==> config.mk <==
export PLATFORM = ihp-sg13g2
export DESIGN_NAME = lu_serial_arbiter
export DESIGN_NICKNAME = d
export VERILOG_FILES = /design/src/rtl/lu_serial_arbiter_pkg.sv /design/src/rtl/lu_serial_arbiter_lu_bit8.sv /design/src/rtl/lu_serial_arbiter.sv
export SDC_FILE = /design/constraint.sdc
export NUM_CORES = 1
export LEC_CHECK = 0
export CAP_MARGIN = 20
export CELL_PAD_IN_SITES_DETAIL_PLACEMENT = 1
export CELL_PAD_IN_SITES_GLOBAL_PLACEMENT = 1
export CORE_MARGIN = 25
export CORE_UTILIZATION = 44
export CTS_CLUSTER_SIZE = 7
export DETAILED_ROUTE_END_ITERATION = 7
export DONT_BUFFER_PORTS = 1
export PLACE_DENSITY = 0.84
export SYNTH_ARGS = -nofsm -noshare
export SYNTH_HDL_FRONTEND = slang
export SYNTH_SLANG_ARGS = --single-unit
==> constraint.sdc <==
create_clock -name clk -period 2.04 [get_ports clk]
set_input_delay 0.204 -clock clk [delete_from_list [all_inputs] [get_ports clk]]
set_output_delay 0.204 -clock clk [all_outputs]
set_load 0.01 [all_outputs]
==> src/rtl/lu_serial_arbiter_pkg.sv <==
// Shared op codes and FSM state encodings for the serial logic-unit arbiter.
package lu_serial_arbiter_pkg;

  localparam logic [2:0] OP_NOTA = 3'b000;
  localparam logic [2:0] OP_NOTB = 3'b001;
  localparam logic [2:0] OP_AND  = 3'b010;
  localparam logic [2:0] OP_NAND = 3'b011;
  localparam logic [2:0] OP_OR   = 3'b100;
  localparam logic [2:0] OP_NOR  = 3'b101;
  localparam logic [2:0] OP_XOR  = 3'b110;
  localparam logic [2:0] OP_XNOR = 3'b111;

  localparam logic [1:0] ST_IDLE = 2'd0;
  localparam logic [1:0] ST_RUN  = 2'd1;
  localparam logic [1:0] ST_DONE = 2'd2;

endpackage

==> src/rtl/lu_serial_arbiter_lu_bit8.sv <==
// Purely combinational 1-bit logic unit with eight selectable functions.
module lu_bit8
  import lu_serial_arbiter_pkg::*;
(
  input  logic       a,
  input  logic       b,
  input  logic [2:0] op,
  output logic       y
);

  always_comb begin
    y = 1'b0;
    case (op)
      OP_NOTA: y = ~a;
      OP_NOTB: y = ~b;
      OP_AND:  y = a & b;
      OP_NAND: y = ~(a & b);
      OP_OR:   y = a | b;
      OP_NOR:  y = ~(a | b);
      OP_XOR:  y = a ^ b;
      OP_XNOR: y = ~(a ^ b);
      default: y = 1'b0;
    endcase
  end

endmodule

==> src/rtl/lu_serial_arbiter.sv <==
// Round-robin arbiter sharing one 1-bit logic unit between two requesters;
// operands are streamed LSB-first and the assembled word is returned with its id.
module lu_serial_arbiter
  import lu_serial_arbiter_pkg::*;
#(
  parameter int WIDTH = 4
) (
  input  logic               clk,
  input  logic               rst_n,
  input  logic [1:0]         req_valid,
  output logic [1:0]         req_ready,
  input  logic [2*WIDTH-1:0] req_a,
  input  logic [2*WIDTH-1:0] req_b,
  input  logic [5:0]         req_op,
  output logic               rsp_valid,
  input  logic               rsp_ready,
  output logic               rsp_id,
  output logic [WIDTH-1:0]   rsp_data,
  output logic               busy
);

  localparam int CNT_W = $clog2(WIDTH);
  localparam logic [CNT_W-1:0] CNT_LAST = CNT_W'(WIDTH - 1);

  logic [1:0]       state;
  logic [CNT_W-1:0] cnt;
  logic             last_grant;
  logic             id_q;

  logic [WIDTH-1:0] a_q;
  logic [WIDTH-1:0] b_q;
  logic [2:0]       op_q;
  logic [WIDTH-1:0] result_q;

  logic             grant_ok;
  logic             grant_id;
  logic             lu_y;

  // Grant selection: a lone requester wins; on a tie, the one not served last.
  always_comb begin
    grant_ok = 1'b0;
    grant_id = 1'b0;
    if (state == ST_IDLE) begin
      case (req_valid)
        2'b01: begin grant_ok = 1'b1; grant_id = 1'b0;        end
        2'b10: begin grant_ok = 1'b1; grant_id = 1'b1;        end
        2'b11: begin grant_ok = 1'b1; grant_id = ~last_grant; end
        default: begin grant_ok = 1'b0; grant_id = 1'b0;      end
      endcase
    end
  end

  assign req_ready = {grant_ok & grant_id, grant_ok & ~grant_id};

  always_ff @(posedge clk or negedge rst_n) begin
    if (!rst_n) begin
      state      <= ST_IDLE;
      cnt        <= '0;
      last_grant <= 1'b1;
      id_q       <= 1'b0;
    end else begin
      case (state)
        ST_IDLE: begin
          if (grant_ok) begin
            last_grant <= grant_id;
            id_q       <= grant_id;
            cnt        <= '0;
            state      <= ST_RUN;
          end
        end
        ST_RUN: begin
          cnt <= cnt + 1'b1;
          if (cnt == CNT_LAST) state <= ST_DONE;
        end
        ST_DONE: begin
          if (rsp_ready) state <= ST_IDLE;
        end
        default: state <= ST_IDLE;
      endcase
    end
  end

  // Operand capture at accept; result bits filled one per RUN cycle.
  always_ff @(posedge clk) begin
    if (state == ST_IDLE && grant_ok) begin
      a_q  <= grant_id ? req_a[2*WIDTH-1:WIDTH] : req_a[WIDTH-1:0];
      b_q  <= grant_id ? req_b[2*WIDTH-1:WIDTH] : req_b[WIDTH-1:0];
      op_q <= grant_id ? req_op[5:3] : req_op[2:0];
    end
    if (state == ST_RUN) result_q[cnt] <= lu_y;
  end

  lu_bit8 u_lu (
    .a  (a_q[cnt]),
    .b  (b_q[cnt]),
    .op (op_q),
    .y  (lu_y)
  );

  assign rsp_valid = (state == ST_DONE);
  assign rsp_data  = (state == ST_DONE) ? result_q : '0;
  assign rsp_id    = id_q;
  assign busy      = (state == ST_RUN) || (state == ST_DONE);

endmodule

Yosys cells after proc, flatten, opt, wreduce, memory -nomap -nowiden. Index checks and enable logic that the tools add are counted. W data, S select, Z words.

Register bits after elaboration: 21.

Add/sub/neg operators: 1. Reduce and logical (&&, ||, !) cells: 10. Bitwise logic cells: 12. Muxes and demuxes: 22. Equality and inequality tests: 16. Order comparisons: 2.

Operators with widths (number): $eq A3 B3 Y1 const B (4); $mux W4 (3); $eq A2 B2 Y1 const B (4); $mux W2 (4); $pmux W1 S8 (1); $not A1 Y1 (7); $eq A3 B2 Y1 const B (2); $mux W1 (6); $pmux W2 S3 (1); $bmux W1 S2 (2); $bwmux W4 (1); $eq A2 B1 Y1 const B (2); $ne A2 B2 Y1 const B (2); $pmux W2 S2 (1); $reduce_and A2 Y1 (2); $and A1 B1 Y1 (3); $eq A3 B1 Y1 const B (1); $logic_not A3 Y1 (1); $lt A2 B3 Y1 const B (1); $mux W3 (1); $reduce_and A3 Y1 (1); $reduce_or A3 Y1 (1); $add A2 B1 Y2 const B (1); $demux W1 S2 (1); 9 further kinds (10).

Longest topological paths before layout. Gate-level depths: netlist of run 1.

Word-level depth: 6. Depth in mapped cells: 7. Mapped depth without buffers: 5.

By module. A second synthesis of run 1 with hierarchy kept.

Cells, all modules: 132. Area, all modules: 2253.4 µm².

Modules (own cells, without submodules): lu_serial_arbiter (area an instance 2122.8 µm², cells an instance 119, instances 1); lu_bit8 (area an instance 130.6 µm², cells an instance 13, instances 1).

Worst setup path before layout of run 1. No wires, ideal clock.

Path kind: flip-flop to flip-flop. Start point: register cnt[0]. End point: register result_q[1]. Required time: 1.921 ns. Arrival time: 0.977 ns. Stages on the path, launching flop included: 7. Slack: 0.943 ns. Path buffers: 1. Library setup time: 0.119 ns. Clock period less this slack: 1.097 ns. Path through: dfrbpq_1 > buf_16 > mux4_1 > xor2_1 > a22oi_1 > a21oi_1 > or2_1.

Word-level cells in the longest chain between the ends: 6. Elaborated cells between the ends (all ways): 19. Classes of those cells: order compare: 2; mux: 8; bitwise: 8; reduce/logical: 1.

RTL lines: from (decl) (RTL line lu_serial_arbiter.sv:26) `logic [CNT_W-1:0] cnt;`; from (signal assigned) (RTL line lu_serial_arbiter.sv:72) `cnt <= cnt + 1'b1;`; $bmux W1 S2 (on tied branches) (RTL line lu_serial_arbiter.sv:94, lu_serial_arbiter.sv:95); $mux W1 (on tied branches) (RTL line lu_serial_arbiter.sv:94, lu_serial_arbiter.sv:95); $xor A1 B1 Y1 (tied with other cells) (RTL line lu_serial_arbiter_lu_bit8.sv:20, lu_serial_arbiter_lu_bit8.sv:21); $not A1 Y1 (on tied branches) (RTL line lu_serial_arbiter_lu_bit8.sv:21, lu_serial_arbiter_lu_bit8.sv:17, lu_serial_arbiter_lu_bit8.sv:19); $pmux W1 S8 (RTL line lu_serial_arbiter_lu_bit8.sv:13) `case (op)`; $bwmux W4 * (RTL line lu_serial_arbiter.sv:90) `if (state == ST_RUN) result_q[cnt] <= lu_y;`; to (signal, indexed assignment) (RTL line lu_serial_arbiter.sv:90); to (decl) (RTL line lu_serial_arbiter.sv:33) `logic [WIDTH-1:0] result_q;`.

Mark *: on every way between the ends. The rest lies on a longest branch, timed or not. The select of a mux whose other input is x is not followed. A chain may end at the register's enable or synchronous reset.

Worst setup path after layout of run 1.
Start point: register cnt[0]. End point: register result_q[2].

The elaborated chain is that of the path after synthesis.

==> flow_summary.yaml, run 1 <==
route:
  via_count: 909
  vias_per_cell: 5.83
  ant_nets: 0
  routedLengthmetal2_um: 2460
  routed-wl-metal3_um: 1740
  drt_wl_total_um: 4220
  wl_per_cell_um: 27.0
  sum_of_metal4_wire_segment_lengths_after_detailed_routing_um: 13
  drt_drc_violations_left: 0
  initialDrtViolationCount: 34
  detail_route.first_pass.iterations: 4
power:
  post-layout-total-power_mw: 1.69
  powerDensity_mw_per_mm2: 732
  irDropWorstVdd_mv: 6.73
  power.static_leakage_nw: 142
synth:
  ys_seq_area_share_pct: 47.5
  synth_cell_types: 23
  ys_top_cells_by_area: "dfrbpq_1 (47%), o21ai_1 (12%), nand2_1 (5.7%), nand2b_1 (5.0%), mux4_1 (3.5%)"
  cells_after_synth: 136
  flop_and_latch_count_out_of_synthesis: 21
  yosys.area.top_type: "dfrbpq_1"
  number_of_warnings_printed_during_yosys_synthesis: 1
  synth_area_mm2: 0.00217
  synth_flop_cell: "dfrbpq_1"
  synth_top_cells_by_count: "o21ai_1 (29), dfrbpq_1 (21), nand2_1 (17)"
  synth_top_area_share_pct: 47.5
  synth.avg_cell_area_um2: 15.9
  synth_most_common_cell: "o21ai_1"
clock_network:
  cts.reportedPaths.clkPinSlew_ns: 0.04
  cts.sink_count: 21
  cts_tree: "done"
  post_cts.resized_instances: 0
  cts_inserted_buffers: 5
  cts_setup_buffers: 0
  clk-insertion-delay-late_ns: 0.19
  clock_tree_buf_depth: 2
  clockRootBuffer: "buf_4"
  number_of_hold_buffers_added_after_cts: 0
  clock_h_tree_levels: 2
place:
  dpl.cell_count: 148
  placement.io_buffers: 0
  gpl.final_weighted_congestion: 0.525
  hpwl_um: 3570
finish:
  final_net_count: 182
  syn_to_final_growth_pct: 6.70
  filler_cells_inserted: 352
  antenna_cells_inserted: 0
  footprint_of_the_multi_input_gates_mm2: 0.00100
  end_of_flow_core_utilization_pct: 48.8
  area.sequential_mm2: 0.00103
  final_layout_size_suffix_gt1_share_pct: 4.49
  finish.cell_count_without_fillers: 156
sta:
  totalNegativeSetupSlack_ns: 0
  final_setup_violation_count: 0
  fin_crit_ns: 1.25
  timing.final.crit_share_pct: 61.5
  finalMaxSlewViolations: 0
  pins_over_their_fanout_limit: 0
  f_max_ghz: 0.797
  setup_repair_after_global_routing_missed_its_margin: "false"
  max_slew_margin_pct: 87.2
  fin_worst_hold_slack_ns: 0.104
  fin_worst_skew_ns: 0.00239
  timing.final.hold_violations: 0
  worst_slew_pin_slew_ns: 0.320
global_route:
  grt_pass1_wl_um: 6640
  first_global_vias: 995
  grt_start_max_net_pins: 9
  grt_antenna_before_repair: 0
  grt_overflow_total: 0
  grt.total_usage_pct: 4.30
floorplanning:
  die_h_um: 120
  start_util_pct: 45.7
  fp.dieArea_mm2: 0.0144
  placeable_area_mm2: 0.00474
  rows: 18
  chipWidth_um: 120
  ioPinCount: 36
  tapcell.inserted: 0
critical_path:
  start_kind: "register"
  worst-setup-path-type: "register to register"
  worst-path-max-fanout: 8
  crit_buf_inv: 0
  critical-path-slowest-cell: "mux4_1"
  worstPathCellList: "mux4_1 > xor2_1 > a22oi_1 > a21oi_1 > or2_1"
  worst-endpoint-required_ns: 2.12
  cp-startpoint: "cnt[0]$_DFFE_PN0P_"
  critical_path.endpoint_type: "register"
  r2r_start: "cnt[0]$_DFFE_PN0P_"
  worst_ep_arrival_time_ns: 1.33
  cp_top_delay_family: "multiplexers"
  cpPeakStageDelay_ns: 0.34
job:
  max_cap_viol_count: 0
worst_hold_path:
  hold_path_startpoint: "rsp_ready"
  hold_path.class: "primary input to register"
outcome:
  status: "finished clean"
sequential cells by signal, summed over array words and instances (netlist names):
name	cells
state	2
a_q	4
cnt	2
last_grant	1
op_q	3
b_q	4
result_q	4
rsp_id	1
placed cells by master (no fill, tap or decap):
master | synthesis | final
o21ai_1 | 29 | 29
dfrbpq_1 | 21 | 21
nand2_1 | 17 | 17
tiehi | 1 | 15
nand2b_1 | 12 | 12
inv_1 | 6 | 9
and2_1 | 6 | 6
buf_4 | 0 | 6
a21oi_1 | 5 | 5
buf_1 | 7 | 5
nor2_1 | 4 | 4
nor2b_1 | 4 | 4
or2_1 | 4 | 4
nor3_1 | 4 | 4
mux2_1 | 4 | 4
a21o_1 | 2 | 2
mux4_1 | 2 | 2
xor2_1 | 2 | 2
and3_1 | 1 | 1
nor3_2 | 1 | 1
a22oi_1 | 1 | 1
xnor2_1 | 1 | 1
nand4_1 | 1 | 1
routing by layer:
metal | GRT usage (%) | up-vias | share of wire [%]
Metal5 | 0 | - | 0
Metal4 | 0 | 0 | 0.31
Metal3 | 6.36 | 6 | 41
Metal2 | 11.5 | 403 | 58
Metal1 | - | 500 | -
final cells by class:
type | instances | share of cell area [%]
Timing Repair Buffer | 6 | 2.20
Clock inverter | 3 | 0.706
Multi-Input combinational cell | 100 | 43.3
Clock buffer | 5 | 3.14
Inverter | 6 | 1.41
Tie cell | 15 | 4.71
Sequential cell | 21 | 44.5
report_power, final:
part	internal [mW]	total, mW	switching (mW)
Sequential	0.833	0.942	0.109
Combinational	0.262	0.562	0.300
Clock	0.0947	0.188	0.0932
Total	1.19	1.69	0.503
kinds of logic after synthesis:
logic type | after synthesis | synth area share [%]
buffers and inverters | 14 | 5.95
DFF | 21 | 47.5
other | 1 | 0.335
and+or+nand+nor | 54 | 21.4
AOI/OAI and AO/OA | 37 | 15.9
xor gates and xnor gates | 3 | 2.01
muxes | 6 | 6.87
final timing paths:
check	end	cells after the start	slack [ns]
max in group asynchronous	last_grant$_DFFE_PN1P_	0	1.91
min in group asynchronous	state[1]$_DFFE_PN0P_	0	0.11
setup / recovery	result_q[2]$_DFFE_PP_	5	0.79
hold / removal	state[1]$_DFFE_PN0P_	1	0.10
hold reg to reg	b_q[2]$_DFFE_PP_	2	0.30
setup reg to reg	result_q[2]$_DFFE_PP_	5	0.79
metrics by stage:
step | worst slack [ns] | cell area, µm²
finish | 0.786 | 2310
CTS | 0.785 | 2310
floorplan | 0.943 | 2270
global placement | 0.866 | 2220
detailed placement | 0.794 | 2220
global route | 0.710 | 2310
No activity file was read; power rests on OpenSTA's default activity.
==> inputs of run 2 (changes only) <==
CORE_UTILIZATION = 43   (was 44)
PLACE_DENSITY = 0.85   (was 0.84)
clock period = 1.03 ns   (was 2.04 ns; I/O delays follow)
==> run 2 against run 1 <==
The flow now finishes with violations (setup timing). Largest power group unchanged. Clock skew is 0.0014 ns higher. First-iteration DRC count is 110% higher. Global-route usage is 0.36 points higher. Total power is 110% higher. Maximum frequency is 14% higher.
==> flow_summary.yaml, run 2 (synthesis results as in run 1) <==
finish:
  footprint_of_the_multi_input_gates_mm2: 0.00101
  final_net_count: 203
  area.sequential_mm2: 0.00103
  top_regs: "a_q x4, b_q x4, result_q x4"
  final_layout_size_suffix_gt1_share_pct: 10.7
  antenna_cells_inserted: 0
  syn_to_final_growth_pct: 16.9
  layout_commonest_cell: "o21ai_1"
  filler_cells_inserted: 339
  layout.cells.most_common_list: "o21ai_1 (29), dfrbpq_1 (18), buf_1 (18)"
clock_network:
  cts.reportedPaths.clkPinSlew_ns: 0.04
  cts_tree: "done"
  cts_inserted_buffers: 5
  clock_h_tree_levels: 2
  clock_tree_buf_depth: 2
  clk-insertion-delay-late_ns: 0.19
  cts.sink_count: 21
  clockRootBuffer: "buf_4"
sta:
  setup_repair_after_global_routing_missed_its_margin: "true"
  timing.final.crit_share_pct: 107
  pins_over_their_fanout_limit: 0
  worst_slew_pin_slew_ns: 0.229
  max_slew_margin_pct: 90.9
  timing.final.hold_violations: 0
  fin_crit_ns: 1.10
  finalMaxSlewViolations: 0
  fin_worst_skew_ns: 0.00381
  final_setup_violation_count: 4
  setup_slack_ns: -0.0687
  f_max_ghz: 0.910
global_route:
  grt_start_max_net_pins: 9
  first_global_vias: 1143
  grt.total_usage_pct: 4.67
  grt_pass1_wl_um: 7290
  grt_antenna_before_repair: 0
  grt_overflow_total: 0
critical_path:
  worst-setup-path-type: "register to register"
  worst-endpoint-required_ns: 1.11
  critical-path-slowest-cell: "mux4_1"
  timing.critical_path.depth: 5
  start_kind: "register"
  worst-r2r-cell-count: 5
  cp_top_delay_family: "multiplexers"
  r2r_start: "cnt[0]$_DFFE_PN0P_"
  worst-path-max-fanout: 4
  r2r_setup_slack_ns: -0.07
  crit_end: "result_q[3]$_DFFE_PP_"
  worst_ep_arrival_time_ns: 1.18
  critical_path.endpoint_type: "register"
  crit_buf_inv: 0
  cp-startpoint: "cnt[0]$_DFFE_PN0P_"
  cpPeakStageDelay_ns: 0.28
  timing.rr.end: "result_q[3]$_DFFE_PP_"
  worstPathCellList: "mux4_1 > xor2_1 > a22oi_1 > a21oi_1 > or2_1"
floorplanning:
  rows: 18
  chipWidth_um: 121
  tapcell.inserted: 0
  start_util_pct: 45.4
  die_h_um: 121
  fp.dieArea_mm2: 0.0146
  placeable_area_mm2: 0.00477
  ioPinCount: 36
place:
  dp_worst_setup_slack_ns: -0.0674
  gpl.final_weighted_congestion: 0.503
  placement.io_buffers: 0
  hpwl_um: 3810
route:
  ant_nets: 0
  vias_per_cell: 5.77
  initialDrtViolationCount: 73
  wl_per_cell_um: 26.1
  detail_route.first_pass.iterations: 4
  via_count: 1021
  drt_wl_total_um: 4630
  drt_drc_violations_left: 0
power:
  power.static_leakage_nw: 134
  post-layout-total-power_mw: 3.57
  irDropWorstVdd_mv: 13.7
  powerDensity_mw_per_mm2: 1410
outcome:
  status: "finished with violations"
  violations_in_the_final_reports: "setup timing"
worst_hold_path:
  hold_path.class: "primary input to register"
job:
  max_cap_viol_count: 0
[run 2: changes by cell type in the layout (fill, tap and decap cells not counted), moves of 3 or more]
cell	change
dfrbpq_2	+3
dfrbpq_1	-3
buf_1	+13
buf_2	+3
[run 2: worst register-to-register path, stage delays in order (launching register included)]
cell and delay, ns:
dfrbpq_2 0.22, mux4_1 0.28, xor2_1 0.12, a22oi_1 0.16, a21oi_1 0.10, or2_1 0.12
[run 2: stage by stage]
| stage | setup TNS, ns | util [%] | instance area, µm² | hold slack, ns | cells |
|---|---|---|---|---|---|
| floorplan | -0.126 | - | 2270 | 0.185 | 150 |
| finish | -0.236 | 53.1 | 2530 | 0.0795 | 177 |
| detailed placement | -0.361 | 48.6 | 2320 | 0.195 | 159 |
| CTS | -0.220 | 51.5 | 2460 | 0.00140 | 171 |
| global placement | -0.00763 | 48.4 | 2310 | 0.193 | 158 |
| global route | -0.528 | 53.1 | 2530 | 0.0806 | 177 |
[run 2: cell type report]
type | instances | area share [%]
Inverter | 6 | 1.29
Clock inverter | 3 | 0.645
Tie cell | 15 | 4.30
Multi-Input combinational cell | 100 | 39.9
Sequential cell | 21 | 40.8
Timing Repair Buffer | 27 | 10.2
Clock buffer | 5 | 2.87
[run 2: power by group]
part           internal (mW)  switching [mW]  total (mW)
logic                  0.660           0.688        1.35
registers               1.66           0.187        1.85
clock network          0.188           0.192       0.380
[run 2: layer usage]
| layer | share of wire (%) | global-route usage, % | wire length, µm |
|---|---|---|---|
| Metal5 | 0 | 0 | 0 |
| Metal2 | 58 | 12.1 | 2670 |
| Metal3 | 42 | 7.16 | 1940 |
| Metal4 | 0.43 | 0 | 20 |
[run 2: how the worst min path moves through the flow]
stage / from / endpoint / slack [ns] / depth (start not counted)
floorplan: rsp_ready / state[1]$_DFFE_PN0P_ / 0.18 / 1
global placement: rsp_ready / state[1]$_DFFE_PN0P_ / 0.19 / 1
detailed placement: rsp_ready / state[1]$_DFFE_PN0P_ / 0.19 / 1
CTS: rst_n / state[1]$_DFFE_PN0P_ / 0.001 / 0
global route: req_op[0] / op_q[0]$_DFFE_PP_ / 0.08 / 2
finish: req_a[0] / a_q[0]$_DFFE_PP_ / 0.08 / 2
[run 2: repair_timing]
action | 4_1_cts | 5_1_grt
pin swaps | 2 | 1
gates resized for setup | 4 | 6
setup buffers | 3 | 5
endpoints found under the setup margin | 11 | 10
hold buffers | 1 | 1
endpoints found under the hold margin | 1 | 6
==> inputs of run 3 (changes only) <==
clock period = 1 ns   (was 1.03 ns; I/O delays follow)
==> run 3 against run 2 <==
Core utilization is 0.19 points lower. Setup slack got worse by 0.050 ns. The flow still finishes with violations (setup timing). Total power is 3.5% higher. Count of clock-buffer cells in the layout stayed put. Final cell count decreased by 0.56%. Critical endpoint unchanged.
==> flow_summary.yaml, run 3 (synthesis results as in run 1) <==
global_route:
  grt_start_max_net_pins: 9
  grt.total_usage_pct: 4.86
  grt_pass1_wl_um: 7360
  grt_overflow_total: 0
  first_global_vias: 1099
  grt_antenna_before_repair: 0
worst_hold_path:
  worst_hold_path.num_cells: 2
  holdPathEnd: "op_q[0]$_DFFE_PP_"
  hold_path.class: "primary input to register"
  hold_path_startpoint: "req_op[0]"
sta:
  timing.final.hold_violations: 0
  worst_slew_pin_slew_ns: 0.189
  setup_repair_after_global_routing_missed_its_margin: "true"
  f_max_ghz: 0.894
  totalNegativeSetupSlack_ns: -0.436
  max_slew_margin_pct: 92.5
  final_setup_violation_count: 4
  pins_over_their_fanout_limit: 0
  fin_worst_skew_ns: 0.00288
  setup_slack_ns: -0.119
  timing.final.crit_share_pct: 112
  finalMaxSlewViolations: 0
  fin_crit_ns: 1.12
clock_network:
  cts.reportedPaths.clkPinSlew_ns: 0.05
  clockRootBuffer: "buf_4"
  cts.sink_count: 21
  cts_inserted_buffers: 5
  clk-insertion-delay-late_ns: 0.19
  clock_h_tree_levels: 2
  clock_tree_buf_depth: 2
  cts_tree: "done"
floorplanning:
  start_util_pct: 45.4
  chipWidth_um: 121
  rows: 18
  placeable_area_mm2: 0.00477
  tapcell.inserted: 0
  die_h_um: 121
  fp.dieArea_mm2: 0.0146
  ioPinCount: 36
critical_path:
  worstPathCellList: "mux4_1 > and3_1 > nor3_2 > o21ai_1 > or2_1"
  critical-path-slowest-cell: "mux4_1"
  timing.rr.end: "result_q[3]$_DFFE_PP_"
  worst-endpoint-required_ns: 1.08
  start_kind: "register"
  worst-setup-path-type: "register to register"
  cp-startpoint: "cnt[0]$_DFFE_PN0P_"
  worst_ep_arrival_time_ns: 1.20
  worst-path-max-fanout: 4
  critical_path.endpoint_type: "register"
  r2r_setup_slack_ns: -0.12
  r2r_start: "cnt[0]$_DFFE_PN0P_"
  cpPeakStageDelay_ns: 0.28
  worst-r2r-cell-count: 5
route:
  ant_nets: 0
  vias_per_cell: 5.90
  drt_drc_violations_left: 0
  drt_wl_total_um: 4930
  initialDrtViolationCount: 62
  detail_route.first_pass.iterations: 4
  wl_per_cell_um: 28.0
  via_count: 1038
finish:
  filler_cells_inserted: 338
  area.sequential_mm2: 0.00103
  cell_area_after_layout_mm2: 0.00252
  layout.cells.most_common_list: "o21ai_1 (29), dfrbpq_1 (19), nand2_1 (17)"
  antenna_cells_inserted: 0
  layout_commonest_cell: "o21ai_1"
  top_regs: "a_q x4, b_q x4, result_q x4"
  final_layout_size_suffix_gt1_share_pct: 11.4
  footprint_of_the_multi_input_gates_mm2: 0.00101
  final_net_count: 202
  syn_to_final_growth_pct: 16.5
power:
  irDropWorstVdd_mv: 20.8
  post-layout-total-power_mw: 3.70
  powerDensity_mw_per_mm2: 1460
  power.static_leakage_nw: 134
outcome:
  violations_in_the_final_reports: "setup timing"
  status: "finished with violations"
place:
  hpwl_um: 3880
  placement.io_buffers: 0
  dpl_cell_area_mm2: 0.00232
  gpl.final_weighted_congestion: 0.503
job:
  max_cap_viol_count: 0
## run 3: changes by cell type in the layout (fill, tap and decap cells not counted)
cell | before | now
nor2b_1 | 4 | 3
nor2b_2 | 0 | 1
dfrbpq_2 | 3 | 2
buf_4 | 8 | 7
buf_1 | 18 | 16
dfrbpq_1 | 18 | 19
buf_2 | 3 | 5
## run 3: through the flow
stage / worst slack [ns] / hold WS, ns / utilization (%) / cells
after floorplan: -0.0652 / 0.182 / - / 150
after global placement: -0.0315 / 0.190 / 48.7 / 161
after detailed placement: -0.112 / 0.190 / 48.7 / 161
after CTS: -0.117 / 0.00331 / 51.8 / 172
after global routing: -0.188 / 0.0642 / 52.9 / 176
final: -0.119 / 0.0733 / 52.9 / 176
## run 3: cell type report
class	count	share of cell area, %
Timing Repair Buffer	26	9.78
Clock buffer	5	2.88
Multi-Input combinational cell	100	40.2
Sequential cell	21	40.9
Tie cell	15	4.31
Inverter	6	1.29
Clock inverter	3	0.647
## run 3: where the power goes
part	internal, mW	switching [mW]
clock	0.193	0.199
combinational	0.669	0.732
sequential	1.71	0.199
total	2.57	1.13
## run 3: how the worst max path moves through the flow
stage	cells past startpoint	to
detailed placement	5	result_q[3]$_DFFE_PP_
finish	5	result_q[3]$_DFFE_PP_
CTS	5	result_q[3]$_DFFE_PP_
global route	5	result_q[2]$_DFFE_PP_
floorplan	6	result_q[1]$_DFFE_PP_
global placement	5	result_q[3]$_DFFE_PP_
## run 3: critical path, delay by kind of cell, from the launching register on
kind	cells	cell delay, ns
AO/OA/AOI/OAI	1	0.10
flip-flops	1	0.22
multiplexers	1	0.28
AND/OR/NAND/NOR	3	0.41
## run 3: what timing repair did
item,in CTS,in global routing
hold buffers,1,1
gates cloned,0,0
pin swaps,2,2
gates resized for setup,7,5
hold endpoints to repair,6,1
setup buffers,2,3
setup endpoints to repair,6,12
## run 3: layer usage
| metal | part of all wire [%] | up-vias | global-route usage (%) | wire length [µm] |
|---|---|---|---|---|
| Metal5 | 0 | - | 0 | 0 |
| Metal4 | 3.2 | 0 | 0.197 | 158 |
| Metal3 | 41 | 21 | 7.21 | 2000 |
| Metal2 | 56 | 475 | 12.7 | 2770 |
| Metal1 | - | 542 | - | - |
